==> src/rtl/uart_frame_pkg.sv <==
// uart_frame_pkg: shared types and constants
// for the UART command frame controller.
package uart_frame_pkg;

   typedef enum logic [2:0] {
      IDLE,
      OP,
      ADDR,
      LEN,
      DATA,
      CHK,
      DRAIN
   } state_t;

   localparam logic [1:0] ERR_LEN = 2'd0;
   localparam logic [1:0] ERR_CHK = 2'd1;
   localparam logic [1:0] ERR_TO  = 2'd2;
   localparam logic [1:0] ERR_OVR = 2'd3;

   localparam logic [7:0] SYNC_DEF = 8'hA5;

endpackage

==> src/rtl/uart_frame_ctrl_if.sv <==
// uart_frame_ctrl_if: register-write command
// channel with valid/ready handshake.
interface uart_frame_ctrl_if;

   logic       cmd_valid;
   logic       cmd_ready;
   logic [7:0] cmd_op;
   logic [7:0] cmd_addr;
   logic [7:0] cmd_wdata;

   modport master (
      output cmd_valid,
      output cmd_op,
      output cmd_addr,
      output cmd_wdata,
      input  cmd_ready
   );

   modport slave (
      input  cmd_valid,
      input  cmd_op,
      input  cmd_addr,
      input  cmd_wdata,
      output cmd_ready
   );

endinterface

==> src/rtl/uart_frame_buf.sv <==
// uart_frame_buf: payload register file, one
// write port, one asynchronous read port.
module uart_frame_buf #(
   parameter int DEPTH = 16,
   parameter int AW    = 4
) (
   input  logic          clk,
   input  logic          we,
   input  logic [AW-1:0] waddr,
   input  logic [7:0]    wdata,
   input  logic [AW-1:0] raddr,
   output logic [7:0]    rdata
);

   logic [7:0] mem [DEPTH];

   // payload bytes land here; contents need no reset
   always_ff @(posedge clk) begin
      if (we) mem[waddr] <= wdata;
   end

   assign rdata = mem[raddr];

endmodule

==> src/rtl/uart_frame_ctrl.sv <==
// uart_frame_ctrl: sync hunt, frame sequencing,
// checksum/length/timeout checks, command burst.
module uart_frame_ctrl
   import uart_frame_pkg::*;
#(
   parameter logic [7:0] SYNC        = SYNC_DEF,
   parameter int         MAX_LEN     = 16,
   parameter int         TIMEOUT_CYC = 100000
) (
   input  logic              clk,
   input  logic              rst,
   input  logic              rx_valid,
   input  logic [7:0]        rx_data,
   uart_frame_ctrl_if.master cmd,
   output logic              busy,
   output logic              frm_err,
   output logic [1:0]        err_code,
   output logic [7:0]        err_cnt
);

   localparam int AW = (MAX_LEN > 1) ? $clog2(MAX_LEN) : 1;
   localparam int TW = $clog2(TIMEOUT_CYC + 1);
   localparam logic [TW-1:0] TMO_LAST = TW'(TIMEOUT_CYC - 1);
   localparam logic [7:0] MAXL = 8'(MAX_LEN);

   state_t        state_q, state_n;
   logic [7:0]    idx_q, idx_n;
   logic [7:0]    len_q, len_n;
   logic [7:0]    op_q, op_n;
   logic [7:0]    addr_q, addr_n;
   logic [7:0]    chk_q, chk_n;
   logic [TW-1:0] tmo_q, tmo_n;
   logic          vld_q, vld_n;
   logic [7:0]    cop_q, cop_n;
   logic [7:0]    cadr_q, cadr_n;
   logic [7:0]    cdat_q, cdat_n;
   logic          busy_q, busy_n;
   logic          err_q, err_ev;
   logic [1:0]    code_q, code_n;
   logic [7:0]    cnt_q, cnt_n;
   logic          buf_we;
   logic [7:0]    buf_rdata;
   logic          hs;
   logic          last;

   uart_frame_buf #(
      .DEPTH (MAX_LEN),
      .AW    (AW)
   ) u_buf (
      .clk   (clk),
      .we    (buf_we),
      .waddr (idx_q[AW-1:0]),
      .wdata (rx_data),
      .raddr (idx_n[AW-1:0]),
      .rdata (buf_rdata)
   );

   // next-state, datapath and error decisions
   always_comb begin
      state_n = state_q;
      idx_n   = idx_q;
      len_n   = len_q;
      op_n    = op_q;
      addr_n  = addr_q;
      chk_n   = chk_q;
      tmo_n   = '0;
      vld_n   = vld_q;
      cop_n   = cop_q;
      cadr_n  = cadr_q;
      cdat_n  = cdat_q;
      err_ev  = 1'b0;
      code_n  = code_q;
      buf_we  = 1'b0;
      hs      = vld_q & cmd.cmd_ready;
      last    = (idx_q == len_q - 8'd1);

      unique case (state_q)
         IDLE: begin
            if (rx_valid && rx_data == SYNC) state_n = OP;
         end
         OP: begin
            if (rx_valid) begin
               op_n    = rx_data;
               chk_n   = rx_data;
               state_n = ADDR;
            end
         end
         ADDR: begin
            if (rx_valid) begin
               addr_n  = rx_data;
               chk_n   = chk_q ^ rx_data;
               state_n = LEN;
            end
         end
         LEN: begin
            if (rx_valid) begin
               if (rx_data == 8'd0 || rx_data > MAXL) begin
                  err_ev  = 1'b1;
                  code_n  = ERR_LEN;
                  state_n = IDLE;
               end else begin
                  len_n   = rx_data;
                  idx_n   = 8'd0;
                  chk_n   = chk_q ^ rx_data;
                  state_n = DATA;
               end
            end
         end
         DATA: begin
            if (rx_valid) begin
               buf_we = 1'b1;
               chk_n  = chk_q ^ rx_data;
               if (last) state_n = CHK;
               else      idx_n   = idx_q + 8'd1;
            end
         end
         CHK: begin
            if (rx_valid) begin
               if (rx_data == chk_q) begin
                  idx_n   = 8'd0;
                  vld_n   = 1'b1;
                  cop_n   = op_q;
                  cadr_n  = addr_q;
                  cdat_n  = buf_rdata;
                  state_n = DRAIN;
               end else begin
                  err_ev  = 1'b1;
                  code_n  = ERR_CHK;
                  state_n = IDLE;
               end
            end
         end
         DRAIN: begin
            if (rx_valid) begin
               err_ev = 1'b1;
               code_n = ERR_OVR;
            end
            if (hs) begin
               if (last) begin
                  vld_n   = 1'b0;
                  state_n = IDLE;
               end else begin
                  idx_n  = idx_q + 8'd1;
                  cadr_n = addr_q + idx_n;
                  cdat_n = buf_rdata;
               end
            end
         end
         default: state_n = IDLE;
      endcase

      if (state_q inside {OP, ADDR, LEN, DATA, CHK} && !rx_valid) begin
         if (tmo_q == TMO_LAST) begin
            err_ev  = 1'b1;
            code_n  = ERR_TO;
            state_n = IDLE;
         end else begin
            tmo_n = tmo_q + TW'(1);
         end
      end

      busy_n = (state_n != IDLE);
      cnt_n  = (err_ev && cnt_q != 8'hFF) ? cnt_q + 8'd1 : cnt_q;
   end

   // state and registered outputs
   always_ff @(posedge clk or posedge rst) begin
      if (rst) begin
         state_q <= IDLE;
         idx_q   <= '0;
         len_q   <= '0;
         op_q    <= '0;
         addr_q  <= '0;
         chk_q   <= '0;
         tmo_q   <= '0;
         vld_q   <= 1'b0;
         cop_q   <= '0;
         cadr_q  <= '0;
         cdat_q  <= '0;
         busy_q  <= 1'b0;
         err_q   <= 1'b0;
         code_q  <= '0;
         cnt_q   <= '0;
      end else begin
         state_q <= state_n;
         idx_q   <= idx_n;
         len_q   <= len_n;
         op_q    <= op_n;
         addr_q  <= addr_n;
         chk_q   <= chk_n;
         tmo_q   <= tmo_n;
         vld_q   <= vld_n;
         cop_q   <= cop_n;
         cadr_q  <= cadr_n;
         cdat_q  <= cdat_n;
         busy_q  <= busy_n;
         err_q   <= err_ev;
         code_q  <= code_n;
         cnt_q   <= cnt_n;
      end
   end

   assign cmd.cmd_valid = vld_q;
   assign cmd.cmd_op    = cop_q;
   assign cmd.cmd_addr  = cadr_q;
   assign cmd.cmd_wdata = cdat_q;
   assign busy          = busy_q;
   assign frm_err       = err_q;
   assign err_code      = code_q;
   assign err_cnt       = cnt_q;

endmodule

==> src/flat_wrapper.sv <==
// flat-port wrapper written by rule: the top's interface ports become plain ports
module uart_frame_ctrl_flat import uart_frame_pkg::*;
#(
   parameter logic [7:0] SYNC        = SYNC_DEF,
   parameter int         MAX_LEN     = 16,
   parameter int         TIMEOUT_CYC = 100000
)
  (clk, rst, rx_valid, rx_data, busy, frm_err, err_code, err_cnt, cmd_cmd_valid, cmd_cmd_op, cmd_cmd_addr, cmd_cmd_wdata, cmd_cmd_ready);
  uart_frame_ctrl_if cmd_i ();
  input  logic clk;
  input  logic rst;
  input  logic rx_valid;
  input  logic [7:0] rx_data;
  output logic busy;
  output logic frm_err;
  output logic [1:0] err_code;
  output logic [7:0] err_cnt;
  output wire logic [$bits(cmd_i.cmd_valid)-1:0] cmd_cmd_valid;
  output wire logic [$bits(cmd_i.cmd_op)-1:0] cmd_cmd_op;
  output wire logic [$bits(cmd_i.cmd_addr)-1:0] cmd_cmd_addr;
  output wire logic [$bits(cmd_i.cmd_wdata)-1:0] cmd_cmd_wdata;
  input wire logic [$bits(cmd_i.cmd_ready)-1:0] cmd_cmd_ready;
  assign cmd_cmd_valid = cmd_i.cmd_valid;
  assign cmd_cmd_op = cmd_i.cmd_op;
  assign cmd_cmd_addr = cmd_i.cmd_addr;
  assign cmd_cmd_wdata = cmd_i.cmd_wdata;
  assign cmd_i.cmd_ready = cmd_cmd_ready;
  uart_frame_ctrl #(.SYNC(SYNC), .MAX_LEN(MAX_LEN), .TIMEOUT_CYC(TIMEOUT_CYC)) u_core (.clk(clk), .rst(rst), .rx_valid(rx_valid), .rx_data(rx_data), .cmd(cmd_i), .busy(busy), .frm_err(frm_err), .err_code(err_code), .err_cnt(err_cnt));
endmodule
==> config.mk <==
export PLATFORM = asap7
export DESIGN_NAME = uart_frame_ctrl_flat
export DESIGN_NICKNAME = d
export VERILOG_FILES = /design/src/rtl/uart_frame_pkg.sv /design/src/rtl/uart_frame_ctrl_if.sv /design/src/rtl/uart_frame_buf.sv /design/src/rtl/uart_frame_ctrl.sv /design/src/flat_wrapper.sv
export SDC_FILE = /design/constraint.sdc
export NUM_CORES = 1
export LEC_CHECK = 0
export BUFFER_PORTS_ARGS = -buffer_cell BUFx2_ASAP7_75t_R
export CAP_MARGIN = 30
export CORE_MARGIN = 1.2
export CORE_UTILIZATION = 41
export CORNER = BC
export CTS_CLUSTER_DIAMETER = 8
export DETAILED_ROUTE_END_ITERATION = 12
export GPL_ROUTABILITY_DRIVEN = 0
export GPL_TIMING_DRIVEN = 0
export PLACE_DENSITY = 0.63
export SETUP_SLACK_MARGIN = 10.0
export SYNTH_ARGS = -nofsm -noshare
export SYNTH_HDL_FRONTEND = slang
export SYNTH_HIERARCHICAL = 1
export SYNTH_MINIMUM_KEEP_SIZE = 0
export SYNTH_SLANG_ARGS = --single-unit
==> constraint.sdc <==
# times in ps, capacitances in fF
create_clock -name clk -period 960 [get_ports clk]
set_clock_uncertainty 20 [all_clocks]
set_input_delay 192 -clock clk [delete_from_list [all_inputs] [get_ports clk]]
set_output_delay 192 -clock clk [all_outputs]
set_load 0.5 [all_outputs]
# Word level (Yosys, flattened, before mapping)
# Memory sizes are Yosys's and may differ from the RTL's.
# Cells that the tools add are included.
# word_totals
word_cells,131
n_memories,1
register_bits,97
ramBits,128
out_inout_bits,37
# mem_list
name,words,word_bits,rd,rd_clocked_by_memory_dff,write_ports,line,text
u_core.u_buf.mem,16,8,1,0,1,uart_frame_buf.sv:15,logic [7:0] mem [DEPTH];
# op_classes
magnitude_cmp,1
n_bitwise,3
add_sub_neg,5
n_mux,63
n_eq_ne,21
n_reduce_logical,21
# op_table
cell,count
$mux W8,19
$mux W3,13
$mux W17,2
$pmux W8 S2,2
$pmux W8 S4,1
$pmux W8 S3,1
$pmux W3 S7,1
$add A17 B1 Y17 const B,1
$eq A17 B17 Y1 const B,1
$add A8 B1 Y8 const B,2
$eq A8 B8 Y1,2
$reduce_and A5 Y1,3
$mux W1,14
$mux W2,7
$ne A2 B2 Y1 const B,6
$eq A3 B3 Y1 const B,3
$add A8 B8 Y8,1
$eq A8 B8 Y1 const B,1
$gt A8 B5 Y1 const B,1
$logic_not A8 Y1,1
$ne A2 B1 Y1 const B,4
$ne A8 B8 Y1 const B,1
$sub A8 B1 Y8 const B,1
$xor A8 B8 Y8,1
other kinds (19),25

# Logic depth before layout (Yosys ltp)
# Gate-level depths: netlist of the first run.
# An unclocked memory read counts as a cell.
# logic_depth
ltp_word,9
ltp_mapped,16
depth_no_buf,12

# Cells and area by module
# Netlist of the first run, hierarchy kept.
# modules_own_cells
mod,cells_each,n_inst,area_per_inst_um2,seq_area_each_um2
uart_frame_buf,694,1,90.250,37.325
uart_frame_ctrl,580,1,82.085,36.771

# Least setup slack after synthesis of the first run
# OpenSTA, ideal clock, no wires.
# synth_timing
kind,input to register
startpoint,input rx_data[3]
endpoint,register u_core.cdat_q[6] (netlist: u_core/cmd.cmd_wdata[6])
arrival_time_ps,504.9
slack_ps,429.8
path_stages,14
cell_sequence,BUFx2 > OR4x1 > XNOR2x2 > OR4x1 > OA211x2 > OR3x1 > AO21x1 > OA31x2 > BUFx3 > BUFx2 > OA211x2 > OA33x2 > AND2x2 > OA21x2
# synth_via
elab_chain_len,9
elab_cells_between_ends,17
classes_between,1 x order compare; 2 x eq/ne; 10 x mux; 3 x reduce/logical; 1 x memory
# synth_rtl
element,line,text
"start, declared",flat_wrapper.sv:13,input logic [7:0] rx_data;
$gt A8 B5 Y1 or $logic_not A8 Y1 (tied branches),uart_frame_ctrl.sv:97,if (rx_data == 8'd0 || rx_data > MAXL) begin
$logic_or A1 B1 Y1,uart_frame_ctrl.sv:97,
$mux W8,uart_frame_ctrl.sv:97,
$mux W8,uart_frame_ctrl.sv:96,if (rx_valid) begin
$pmux W8 S4 *,uart_frame_ctrl.sv:77,unique case (state_q)
net u_core.idx_n[1],uart_frame_ctrl.sv:27,"logic [7:0] idx_q, idx_n;"
$mem_v2 Z16 W8 *,-,
net u_core.buf_rdata[6],uart_frame_ctrl.sv:42,logic [7:0] buf_rdata;
"$mux W8, on equally long branches","uart_frame_ctrl.sv:139, uart_frame_ctrl.sv:119",
"$mux W8, on equally long branches","uart_frame_ctrl.sv:138, uart_frame_ctrl.sv:118",
$pmux W8 S2 *,uart_frame_ctrl.sv:77,
"end signal, assigned",uart_frame_ctrl.sv:195,cdat_q <= cdat_n;
"end, declared",uart_frame_ctrl.sv:36,"logic [7:0] cdat_q, cdat_n;"
# The timed path passes the listed nets; every way through them passes the cells marked *. The select of a mux whose other input is x is not followed.
# A chain may end at the register's enable or synchronous reset.

# Worst setup path in the final report of the first run
# layout_timing
startpoint,input rx_data[3]
endpoint,register u_core.cdat_q[2] (netlist: u_core/cmd.cmd_wdata[2])
# Same word-level chain as after synthesis.

==> PnR_summary.wiki, run 1 <==
{| class="wikitable"
! Metric !! Value
|-
| Post-synthesis sequential element count || 225
|-
| Highest ir drop seen on vdd || 1.63 mV
|-
| Setup crit start kind || input pin
|-
| Final Hold Viols || 0
|-
| Pin count of the biggest net entering global routing || 38
|-
| Fillcell total || 2,120
|-
| Most common cell after layout, fill and taps aside || NAND2x1_ASAP7_75t_R
|-
| Kind of capture point of the worst setup path || flip-flop
|-
| Clock tree from TritonCTS || built
|-
| Synthesis-to-layout area growth || 11.6%
|-
| Minimum clock period || 538 ps
|-
| Average instance area after synthesis || 0.135 um2
|-
| Number of DRC markers after the initial detailed-route iteration || 346
|-
| Remaining Overflow, GRT || 0
|-
| Fraction of layout cells with a size suffix above 1 || 0.361
|-
| Starting density of the core || 0.417
|-
| Top fanout value on the critical path || 10
|-
| I/O pin total || 49
|-
| Critical path data arrival time || 579 ps
|-
| # port buffers || 48
|-
| Via/cell ratio || 7.22
|-
| HPWL Detailed || 2660 um
|-
| Area of the die || 524 um2
|-
| Floorplan die width || 22.9 um
|-
| R2R Path Start || u_core/len_q[2]
|-
| Share of synthesized flip-flops with an asynchronous set or reset || 0.431
|-
| Buffer depth of the longest clock path || 3
|-
| Total inserted antenna cells || 0
|-
| Iteration count of the initial detailed-routing pass || 4
|-
| Clock root buffer || BUFx4_ASAP7_75t_R
|-
| First-pass GRT wire length || 5760 um
|-
| Clock insertion delay at the later pin of the skew report || 78 ps
|-
| Number of buffers created by CTS || 27
|-
| Number of clock sinks || 225
|-
| Ratio of final minimum period to clock period || 0.560
|-
| Smallest setup slack after layout || 422 ps
|-
| Reg-to-reg slack, setup || 521 ps
|-
| Area of the core || 413 um2
|-
| Setup violation total in the final timing report || 0
|-
| Most used DFF post-synth || DFFHQNx1_ASAP7_75t_R
|-
| Max-Cap Viols || 0
|-
| RR Endpoint || u_core/cmd.cmd_wdata[2]
|-
| Endpoint of the worst setup timing path || u_core/cmd.cmd_wdata[2]
|-
| GRT Overall Usage || 0.0849
|-
| Drt wl/cell || 2.32 um
|-
| Reg2Reg Depth || 13
|-
| Remaining antenna violation count || 0
|-
| Routed wl M3 || 1710 um
|-
| Overall via count from detail_route || 11,689
|-
| Worst setup slack after placement || 353 ps
|-
| Critical Path RT || 1001 ps
|-
| Run status || complete, no violations
|-
| H-tree level count || 1
|-
| Post-CTS repair timing setup buffer count || 0
|-
| Floorplan die height || 22.9 um
|-
| Fin nets || 1,466
|-
| Kind of critical path || input pin to flip-flop
|-
| Library cells used by synthesis || 39
|-
| Achievable Freq || 1860 MHz
|-
| Row count || 75
|-
| Number of warnings reported in the yosys synthesis log || 34
|-
| Top Metal Used || M6
|-
| Final WL || 3760 um
|-
| Mapped cell area || 172 um2
|-
| RSZ-0062 raised after global routing || no
|-
| Sum of M4 wire segment lengths after detailed routing || 304 um
|-
| Setup TNS after final layout || 0 ps
|-
| LEAKAGE || 0.128 uW
|-
| M2 wire length || 1680 um
|-
| Actual transition at the worst max-transition pin || 125 ps
|-
| Path class of the lowest-slack min-delay path || flip-flop to flip-flop
|-
| Number of max-slew violations in the final report || 0
|-
| Total power per unit cell area || 5980 mW/mm2
|-
| Combined area of the multi-input logic cells || 81.7 um2
|-
| Register cell area after layout || 74.1 um2
|-
| Sequential cell area fraction in the yosys report || 0.430
|-
| Via count of the first global-routing pass || 10,430
|-
| Clock input transition at the sequential cells of the worst setup and hold paths || 12 ps
|-
| Hold-fix buffers at CTS || 0
|-
| Relative slew slack || 0.609
|-
| PostCTS Resize Cnt || 0
|-
| Post-Syn Instances || 1,274
|-
| Worst setup path startpoint || rx_data[3]
|-
| DRC errors left || 0
|-
| Most frequent cells in the layout || NAND2x1_ASAP7_75t_R, OA21x2_ASAP7_75t_R, INVx1_ASAP7_75t_R, DFFHQNx1_ASAP7_75t_R, BUFx2_ASAP7_75t_R
|}
[final cells by class]
cell class,instances,area share
tap,150,0.0228
clock inverter,1,0.000607
buffer,96,0.0511
multi-input combinational,800,0.425
timing repair buffer,50,0.0215
tie,97,0.0221
clock buffer,49,0.0368
sequential,225,0.385
inverter,152,0.0349
[report_power, final]
part           leakage, uW  internal, uW  switching (uW)
logic               0.0946           209             184
registers           0.0270           401            42.2
clock network      0.00600           183             129
total                0.128           793             356
[metrics by stage]
stage | hold WS [ps] | area [um2] | std cells | utilization | total power [uW]
2_1_floorplan | 17.1 | 177 | 1370 | - | 778
3_3_place_gp | 18.5 | 184 | 1568 | 0.446 | 843
3_5_place_dp | 18.5 | 185 | 1570 | 0.448 | 845
4_1_cts | 19.4 | 192 | 1620 | 0.465 | 1150
5_1_grt | 20.9 | 192 | 1620 | 0.465 | 1190
6_report | 19.7 | 192 | 1620 | 0.465 | 1150
[cells in the mapped netlist (6+ instances only)]
cell / count / area share
NAND2x1_ASAP7_75t_R: 217 / 0.11
OA21x2_ASAP7_75t_R: 156 / 0.092
INVx1_ASAP7_75t_R: 149 / 0.038
DFFHQNx1_ASAP7_75t_R: 128 / 0.22
DFFASRHQNx1_ASAP7_75t_R: 97 / 0.21
OA211x2_ASAP7_75t_R: 69 / 0.047
AO21x1_ASAP7_75t_R: 65 / 0.033
BUFx2_ASAP7_75t_R: 50 / 0.021
NOR2x1_ASAP7_75t_R: 50 / 0.025
AND2x2_ASAP7_75t_R: 34 / 0.017
AND3x1_ASAP7_75t_R: 26 / 0.013
XNOR2x2_ASAP7_75t_R: 26 / 0.024
BUFx6f_ASAP7_75t_R: 24 / 0.020
OAI21x1_ASAP7_75t_R: 24 / 0.016
OR3x1_ASAP7_75t_R: 19 / 0.0096
BUFx3_ASAP7_75t_R: 16 / 0.0081
OA33x2_ASAP7_75t_R: 16 / 0.014
OR4x1_ASAP7_75t_R: 13 / 0.0077
AO22x1_ASAP7_75t_R: 10 / 0.0076
AOI21x1_ASAP7_75t_R: 10 / 0.0068
OR5x1_ASAP7_75t_R: 10 / 0.0068
AND4x1_ASAP7_75t_R: 8 / 0.0047
AO21x2_ASAP7_75t_R: 8 / 0.0047
XOR2x2_ASAP7_75t_R: 7 / 0.0065
AO32x1_ASAP7_75t_R: 6 / 0.0041
OR2x2_ASAP7_75t_R: 6 / 0.0030
[cell families after synthesis]
group           share of synthesized area
fa+ha+maj                         0.00745
other cells                      0.000254
buf+inv                            0.0959
flops                               0.430
simple gates                        0.203
xor+xnor                           0.0317
compound gates                      0.232
[how the worst min path moves through the flow]
stage / start / endpoint / depth (start not counted)
global route: u_core/err_cnt[7] / u_core/err_cnt[7] / 1
global placement: u_core/cmd.cmd_valid / u_core/cmd.cmd_valid / 1
detailed placement: u_core/cmd.cmd_valid / u_core/cmd.cmd_valid / 1
finish: u_core/err_cnt[7] / u_core/err_cnt[7] / 1
CTS: u_core/cmd.cmd_valid / u_core/cmd.cmd_valid / 1
floorplan: u_core/cmd.cmd_valid / u_core/cmd.cmd_valid / 1
[registers in the layout, indices dropped and copies added, names as in the netlist]
signal and cells:
u_core/addr_q 8, u_core/busy 1, u_core/chk_q 8, u_core/cmd.cmd_addr 8
u_core/cmd.cmd_op 8, u_core/cmd.cmd_valid 1, u_core/cmd.cmd_wdata 8, u_core/err_cnt 8
u_core/err_code 2, u_core/frm_err 1, u_core/idx_q 8, u_core/len_q 8
u_core/op_q 8, u_core/state_q 3, u_core/tmo_q 17, u_core/u_buf/mem 128
[routing by layer]
layer | vias up | global-route usage
M1 | 4477 | -
M2 | 6568 | 0.227
M3 | 572 | 0.157
M4 | 70 | 0.0169
M5 | 2 | 0.0148
M6 | 0 | 0
M7 | - | 0
[critical path, cell delays in order]
cell and delay [ps]:
BUFx2_ASAP7_75t_R 20, BUFx2_ASAP7_75t_R 30, OR4x1_ASAP7_75t_R 30, XNOR2x2_ASAP7_75t_R 22
OR4x1_ASAP7_75t_R 25, OA211x2_ASAP7_75t_R 26, OR3x1_ASAP7_75t_R 21, AO21x1_ASAP7_75t_R 31
AO21x1_ASAP7_75t_R 37, INVx1_ASAP7_75t_R 29, BUFx2_ASAP7_75t_R 28, OA211x2_ASAP7_75t_R 23
OA33x2_ASAP7_75t_R 21, AND2x2_ASAP7_75t_R 17, OA21x2_ASAP7_75t_R 16
No activity file was read; power rests on OpenSTA's default activity.
==> run 2, diff against run 1 <==
--- a/config.mk
+++ b/config.mk
@@ -5,6 +5,7 @@
 export SDC_FILE = /design/constraint.sdc
 export NUM_CORES = 1
 export LEC_CHECK = 0
+export ABC_AREA = 1
 export BUFFER_PORTS_ARGS = -buffer_cell BUFx2_ASAP7_75t_R
 export CAP_MARGIN = 30
 export CORE_MARGIN = 1.2
==> constraint.sdc (replaced) <==
# times in ps, capacitances in fF
create_clock -name clk -period 538 [get_ports clk]
set_clock_uncertainty 20 [all_clocks]
set_input_delay 107.6 -clock clk [delete_from_list [all_inputs] [get_ports clk]]
set_output_delay 107.6 -clock clk [all_outputs]
set_load 0.5 [all_outputs]
==> PnR_summary.wiki, run 2 <==
{| class="wikitable"
! Metric !! Value
|-
| Path class of the lowest-slack min-delay path || flip-flop to flip-flop
|-
| Area fraction in and, or, nand and nor cells after synthesis || 0.250
|-
| Drt wl/cell || 2.26 um
|-
| PostCTS Resize Cnt || 0
|-
| Ranking of synthesized cells by area || DFFHQNx1_ASAP7_75t_R, DFFASRHQNx1_ASAP7_75t_R, NAND2x1_ASAP7_75t_R
|-
| Most used DFF post-synth || DFFHQNx1_ASAP7_75t_R
|-
| R2R Path Start || u_core/len_q[1]
|-
| Hold Slack || 18.5 ps
|-
| Area of all placed cells without fillers || 201 um2
|-
| Row count || 77
|-
| Actual transition at the worst max-transition pin || 79.2 ps
|-
| Number of buffers created by CTS || 29
|-
| Critical Path RT || 579 ps
|-
| Main combinational cell family by area after synthesis || simple AND/OR/NAND/NOR gates
|-
| Library cells used by synthesis || 40
|-
| GRT Overall Usage || 0.0829
|-
| Remaining Overflow, GRT || 0
|-
| H-tree level count || 1
|-
| Max-Cap Viols || 0
|-
| Post-CTS repair timing setup buffer count || 0
|-
| Total inserted antenna cells || 0
|-
| Area of the core || 436 um2
|-
| DRC errors left || 0
|-
| Clock insertion delay at the later pin of the skew report || 77 ps
|-
| Clock power frac || 0.191
|-
| Starting density of the core || 0.416
|-
| Setup TNS after final layout || 0 ps
|-
| Clock input transition at the sequential cells of the worst setup and hold paths || 11 ps
|-
| Via/cell ratio || 6.94
|-
| Comb pwr share || 0.484
|-
| Pin count of the biggest net entering global routing || 43
|-
| Post-synthesis sequential element count || 225
|-
| Ratio of final minimum period to clock period || 0.787
|-
| Total internal power || 1790 uW
|-
| First-pass GRT wire length || 5870 um
|-
| Post-Syn Instances || 1,342
|-
| Reg2Reg Depth || 18
|-
| Beginning of the worst hold path || u_core/idx_q[6]
|-
| Floorplan die width || 23.4 um
|-
| M2 wire length || 1590 um
|-
| Floorplan die height || 23.4 um
|-
| Leading cell type by number of instances after synthesis || NAND2x1_ASAP7_75t_R
|-
| Total power per unit cell area || 14,800 mW/mm2
|-
| # port buffers || 47
|-
| RSZ-0062 raised after global routing || no
|-
| Kind of capture point of the worst setup path || flip-flop
|-
| Number of DRC markers after the initial detailed-route iteration || 172
|-
| Via count of the first global-routing pass || 10,640
|-
| Run status || complete, no violations
|-
| Overall via count from detail_route || 11,746
|-
| Delay contributed by the slowest stage of the critical path || 55 ps
|-
| Reg-to-reg slack, setup || 115 ps
|-
| Hold-fix buffers at CTS || 0
|-
| Sum of M4 wire segment lengths after detailed routing || 232 um
|-
| HPWL Detailed || 2790 um
|-
| Highest ir drop seen on vdd || 6.16 mV
|-
| Share of the synthesized area in the top cell type || 0.206
|-
| Switching power || 1190 uW
|-
| Slowest cell on the critical path || DFFASRHQNx1_ASAP7_75t_R
|-
| Placed standard-cell area || 194 um2
|-
| I/O pin total || 49
|-
| Clock root buffer || BUFx4_ASAP7_75t_R
|-
| Share of synthesized flip-flops with an asynchronous set or reset || 0.431
|-
| Critical path data arrival time || 464 ps
|-
| Fin nets || 1,535
|-
| Number of flip-flops under the largest register name || 128
|-
| Iteration count of the initial detailed-routing pass || 4
|-
| Buffer depth of the longest clock path || 3
|-
| Sequential power share || 0.325
|-
| Most area-hungry cell type in the Yosys netlist || DFFHQNx1_ASAP7_75t_R
|-
| Kind of critical path || flip-flop to flip-flop
|-
| Mapped cell area || 181 um2
|-
| Area share of fa/ha/maj cells after synthesis || 0.00563
|-
| Cell-by-cell trace of the critical path || NAND2x2 -> NOR3x1 -> INVx1 -> AOI21x1 -> OAI21x1 -> NOR3x1 -> NAND2x1 -> AND3x1 -> BUFx2 -> OAI21x1 -> BUFx6f -> INVx2 -> BUFx6f -> AOI21x1 -> AOI21x1 -> NAND2x1 -> NAND2x1 -> OA21x2
|-
| Final WL || 3830 um
|-
| Setup crit start kind || flip-flop
|-
| Proportion of total power due to net switching || 0.398
|-
| Setup violation total in the final timing report || 0
|-
| Synthesis-to-layout area growth || 11.1%
|-
| Final Hold Viols || 0
|-
| Top flop regs || u_core/u_buf/mem x128, u_core/tmo_q x17
|-
| Number of max-slew violations in the final report || 0
|-
| Most used standard cells in the synthesized netlist || NAND2x1_ASAP7_75t_R, OA21x2_ASAP7_75t_R, INVx1_ASAP7_75t_R
|-
| Area of the die || 548 um2
|-
| Sequential cell area fraction in the yosys report || 0.409
|-
| Number of clock sinks || 225
|-
| Average instance area after synthesis || 0.135 um2
|-
| Synthesized-area fraction occupied by ao, oa, aoi and oai cells || 0.229
|-
| Most frequent cells in the layout || NAND2x1_ASAP7_75t_R, OA21x2_ASAP7_75t_R, INVx1_ASAP7_75t_R, DFFHQNx1_ASAP7_75t_R, NOR2x1_ASAP7_75t_R
|-
| Most flops, register || u_core/u_buf/mem
|-
| Minimum clock period || 423 ps
|-
| Worst Hold Depth || 1
|-
| RR Endpoint || u_core/cmd.cmd_wdata[2]
|-
| Routed wl M3 || 1920 um
|-
| Terminating pin of the worst hold path || u_core/idx_q[6]
|-
| Number of warnings reported in the yosys synthesis log || 34
|-
| Remaining antenna violation count || 0
|-
| Top fanout value on the critical path || 10
|-
| Relative slew slack || 0.753
|-
| Clock tree from TritonCTS || built
|-
| Most common cell after layout, fill and taps aside || NAND2x1_ASAP7_75t_R
|-
| LEAKAGE || 0.127 uW
|-
| Fraction of layout cells with a size suffix above 1 || 0.272
|-
| Xor and xnor area share after synthesis || 0.0258
|-
| Achievable Freq || 2360 MHz
|}
## run 2: changes by cell type after synthesis, sizes merged, moves of 10 or more
cell and change:
NAND2 +59, AOI21 +91, XNOR2 -24, OA21 -11, XOR2 +19, OA211 -67
BUF -28, OR3 -18, OAI21 +38, OA33 -16, OR4 -11, AND2 -16
AO22 -10, NOR2 +72
## run 2: area by class of cell
class	instances	area, um2
tie cells	97	4.24
plain buffers	68	8.05
well taps	154	4.49
inverters	145	6.63
clock buffers	44	6.81
flip-flops and latches	225	74.1
fillers	2227	234
clock inverters	8	0.554
multi-input cells	903	92.4
repair buffers	49	4.07
## run 2: layer usage
layer  global-route usage  part of all wire
M6                      0                 0
M5                 0.0152             0.023
M3                  0.174              0.50
M4                 0.0143             0.061
M7                      0                 0
M2                  0.198              0.41
## run 2: critical path: cells and delay by family (launching register included)
family | cells | cell delay (ps)
AND/OR/NAND/NOR | 7 | 129
buffers and inverters | 5 | 104
AO/OA/AOI/OAI | 6 | 82
flip-flops | 1 | 55
## run 2: power groups by stage
| stage | combinational (uW) | clock (uW) | sequential [uW] |
|---|---|---|---|
| floorplan | 1240 | 0 | 975 |
| global placement | 1430 | 0 | 987 |
| detailed placement | 1440 | 0 | 986 |
| CTS | 1440 | 577 | 968 |
| global route | 1500 | 600 | 976 |
| finish | 1440 | 569 | 967 |
## run 2: cell families (layout without fill, tap and decap cells)
group                      after synthesis  in the layout
AOI/OAI and AO/OA                      393            393
and+or+nand+nor                        476            476
buffers and inverters                  213            314
other                                    1             97
adders and majority gates                5              5
xor gates and xnor gates                29             29
DFF                                    225            225
## run 2: through the flow
stage / setup slack, ps / total power [uW] / std cells / utilization
after floorplan: 138 / 2220 / 1438 / -
after global placement: 59.4 / 2420 / 1639 / 0.444
after detailed placement: 59.1 / 2430 / 1641 / 0.445
after CTS: 121 / 2990 / 1693 / 0.462
after global routing: 104 / 3080 / 1693 / 0.462
final: 115 / 2980 / 1693 / 0.462
## run 2: how the worst max path moves through the flow
stage                                         end               from  slack, ps
after floorplan           u_core/cmd.cmd_wdata[1]         rx_data[7]        138
after global placement    u_core/cmd.cmd_wdata[4]         rx_data[5]         59
after detailed placement  u_core/cmd.cmd_wdata[4]         rx_data[2]         59
after CTS                 u_core/cmd.cmd_wdata[4]  u_core/state_q[2]        121
after global routing      u_core/cmd.cmd_wdata[4]    u_core/len_q[1]        104
final                     u_core/cmd.cmd_wdata[2]    u_core/len_q[1]        115
==> run 3, diff against run 2 <==
==> constraint.sdc (replaced) <==
# times in ps, capacitances in fF
create_clock -name clk -period 440 [get_ports clk]
set_clock_uncertainty 20 [all_clocks]
set_input_delay 88 -clock clk [delete_from_list [all_inputs] [get_ports clk]]
set_output_delay 88 -clock clk [all_outputs]
set_load 0.5 [all_outputs]
==> PnR_summary.wiki, run 3 (synthesized netlist as in run 2, its figures left out) <==
{| class="wikitable"
! Metric !! Value
|-
| Fraction of layout cells with a size suffix above 1 || 0.275
|-
| Number of buffers created by CTS || 29
|-
| Run status || complete, no violations
|-
| Number of DRC markers after the initial detailed-route iteration || 180
|-
| Setup violation total in the final timing report || 0
|-
| DRC errors left || 0
|-
| Floorplan die height || 23.4 um
|-
| Highest ir drop seen on vdd || 7.53 mV
|-
| Relative slew slack || 0.752
|-
| Top fanout value on the critical path || 10
|-
| Combined area of the multi-input logic cells || 92.4 um2
|-
| Final WL || 3830 um
|-
| Minimum clock period || 417 ps
|-
| Row count || 77
|-
| Number of max-slew violations in the final report || 0
|-
| Remaining Overflow, GRT || 0
|-
| Floorplan die width || 23.4 um
|-
| Library cell appearing most often on the critical path || NAND2x1_ASAP7_75t_R
|-
| GRT Overall Usage || 0.0829
|-
| Starting density of the core || 0.416
|-
| Top flop regs || u_core/u_buf/mem x128, u_core/tmo_q x17
|-
| Clock insertion delay at the later pin of the skew report || 77 ps
|-
| Register cell area after layout || 74.1 um2
|-
| HPWL Detailed || 2790 um
|-
| Most flops, register || u_core/u_buf/mem
|-
| Setup crit start kind || flip-flop
|-
| Kind of capture point of the worst setup path || flip-flop
|-
| LEAKAGE || 0.128 uW
|-
| Remaining antenna violation count || 0
|-
| Most frequent cells in the layout || NAND2x1_ASAP7_75t_R, OA21x2_ASAP7_75t_R, INVx1_ASAP7_75t_R, DFFHQNx1_ASAP7_75t_R, NOR2x1_ASAP7_75t_R
|-
| First-pass GRT wire length || 5870 um
|-
| Area of the die || 548 um2
|-
| I/O pin total || 49
|-
| Final Hold Viols || 0
|-
| Drt wl/cell || 2.25 um
|-
| Fin nets || 1,542
|-
| Via count of the first global-routing pass || 10,640
|-
| # port buffers || 47
|-
| Largest delay contributor family on the critical path || simple AND/OR/NAND/NOR gates
|-
| Cell-by-cell trace of the critical path || NAND2x2 -> BUFx3 -> OAI21x1 -> NAND3x1 -> NAND2x1 -> OAI21x1 -> NOR3x1 -> NAND2x1 -> AND3x1 -> BUFx2 -> OAI21x1 -> BUFx6f -> INVx2 -> BUFx6f -> AOI21x1 -> AOI21x1 -> NAND2x1 -> NAND2x1 -> OA21x2
|-
| Clock root buffer || BUFx4_ASAP7_75t_R
|-
| Slowest cell on the critical path || DFFASRHQNx1_ASAP7_75t_R
|-
| Number of placed instances, taps included || 1,641
|-
| Power Total || 3650 uW
|-
| Number of clock sinks || 225
|-
| Delay contributed by the slowest stage of the critical path || 53 ps
|-
| Fillcell total || 2,233
|-
| Iteration count of the initial detailed-routing pass || 4
|-
| Critical Path RT || 481 ps
|-
| Total power per unit cell area || 18,100 mW/mm2
|-
| Kind of critical path || flip-flop to flip-flop
|-
| Buffer depth of the longest clock path || 3
|-
| Total inserted antenna cells || 0
|-
| Path class of the lowest-slack min-delay path || input pin to async pin
|-
| Achievable Freq || 2400 MHz
|-
| Ratio of final minimum period to clock period || 0.948
|-
| Number of flip-flops under the largest register name || 128
|-
| H-tree level count || 1
|-
| Via/cell ratio || 6.90
|-
| Clock input transition at the sequential cells of the worst setup and hold paths || 12 ps
|-
| Overall via count from detail_route || 11,724
|-
| Critical path buffers and inverters || 5
|-
| Area of the core || 436 um2
|-
| Max-Cap Viols || 0
|-
| Synthesis-to-layout area growth || 11.5%
|-
| Most common cell after layout, fill and taps aside || NAND2x1_ASAP7_75t_R
|-
| Hold Slack || 4.92 ps
|-
| Pin count of the biggest net entering global routing || 43
|-
| RSZ-0062 raised after global routing || no
|-
| Critical path data arrival time || 458 ps
|-
| Hold-fix buffers at CTS || 0
|-
| Actual transition at the worst max-transition pin || 79.2 ps
|-
| Clock tree from TritonCTS || built
|-
| Post-route non-filler standard cell count || 1,700
|}
## run 3: through the flow
stage	setup TNS [ps]	cell area (um2)	util	worst slack, ps
after floorplan	0	185	-	59.8
after global placement	-125	193	0.444	-19.0
after detailed placement	-127	194	0.445	-19.3
after CTS	0	201	0.462	23.0
after global routing	0	202	0.464	12.7
final	0	202	0.464	22.8
## run 3: worst paths after layout
check | slack [ps] | depth (start not counted) | from | endpoint
hold reg to reg | 19 | 1 | u_core/idx_q[6] | u_core/idx_q[6]
min in group clk | 19 | 1 | u_core/idx_q[6] | u_core/idx_q[6]
setup / recovery | 23 | 19 | u_core/len_q[0] | u_core/cmd.cmd_wdata[2]
setup reg to reg | 23 | 19 | u_core/len_q[0] | u_core/cmd.cmd_wdata[2]
max in group asynchronous | 328 | 3 | rst | u_core/len_q[1]
hold / removal | 5 | 2 | rst | u_core/tmo_q[3]
## run 3: routing by layer
| metal | vias up | wire length, um | global-route usage | part of all wire |
|---|---|---|---|---|
| M1 | 4553 | - | - | - |
| M5 | 0 | 87 | 0.0152 | 0.023 |
| M6 | 0 | 0 | 0 | 0 |
| M4 | 91 | 232 | 0.0143 | 0.061 |
| M3 | 440 | 1920 | 0.174 | 0.50 |
| M7 | - | 0 | 0 | 0 |
| M2 | 6640 | 1590 | 0.198 | 0.41 |
## run 3: worst register-to-register path: stages (launching register included)
cell and delay [ps]:
DFFASRHQNx1_ASAP7_75t_R 53, NAND2x2_ASAP7_75t_R 27, BUFx3_ASAP7_75t_R 21, OAI21x1_ASAP7_75t_R 9, NAND3x1_ASAP7_75t_R 17, NAND2x1_ASAP7_75t_R 10, OAI21x1_ASAP7_75t_R 11, NOR3x1_ASAP7_75t_R 21
NAND2x1_ASAP7_75t_R 11, AND3x1_ASAP7_75t_R 17, BUFx2_ASAP7_75t_R 26, OAI21x1_ASAP7_75t_R 17, BUFx6f_ASAP7_75t_R 19, INVx2_ASAP7_75t_R 27, BUFx6f_ASAP7_75t_R 26, AOI21x1_ASAP7_75t_R 16
AOI21x1_ASAP7_75t_R 12, NAND2x1_ASAP7_75t_R 13, NAND2x1_ASAP7_75t_R 12, OA21x2_ASAP7_75t_R 17
## run 3: repair_timing
action,4_1_cts,5_1_grt
setup endpoints to repair,0,5
setup buffers,0,7
gates resized for setup,0,0
endpoints found under the hold margin,0,0
## run 3: final cells by class
| cell class | instances | area share |
|---|---|---|
| clock buffer | 44 | 0.0337 |
| sequential | 225 | 0.367 |
| timing repair buffer | 56 | 0.0232 |
| buffer | 68 | 0.0399 |
| clock inverter | 8 | 0.00274 |
| multi-input combinational | 903 | 0.457 |
| tap | 154 | 0.0222 |
| tie | 97 | 0.0210 |
| inverter | 145 | 0.0329 |
## run 3: where the power goes
| part | leakage (uW) | internal (uW) | switching [uW] |
|---|---|---|---|
| registers | 0.0278 | 1030 | 149 |
| logic | 0.0935 | 773 | 1000 |
| clock network | 0.00615 | 397 | 299 |
| total | 0.128 | 2200 | 1450 |
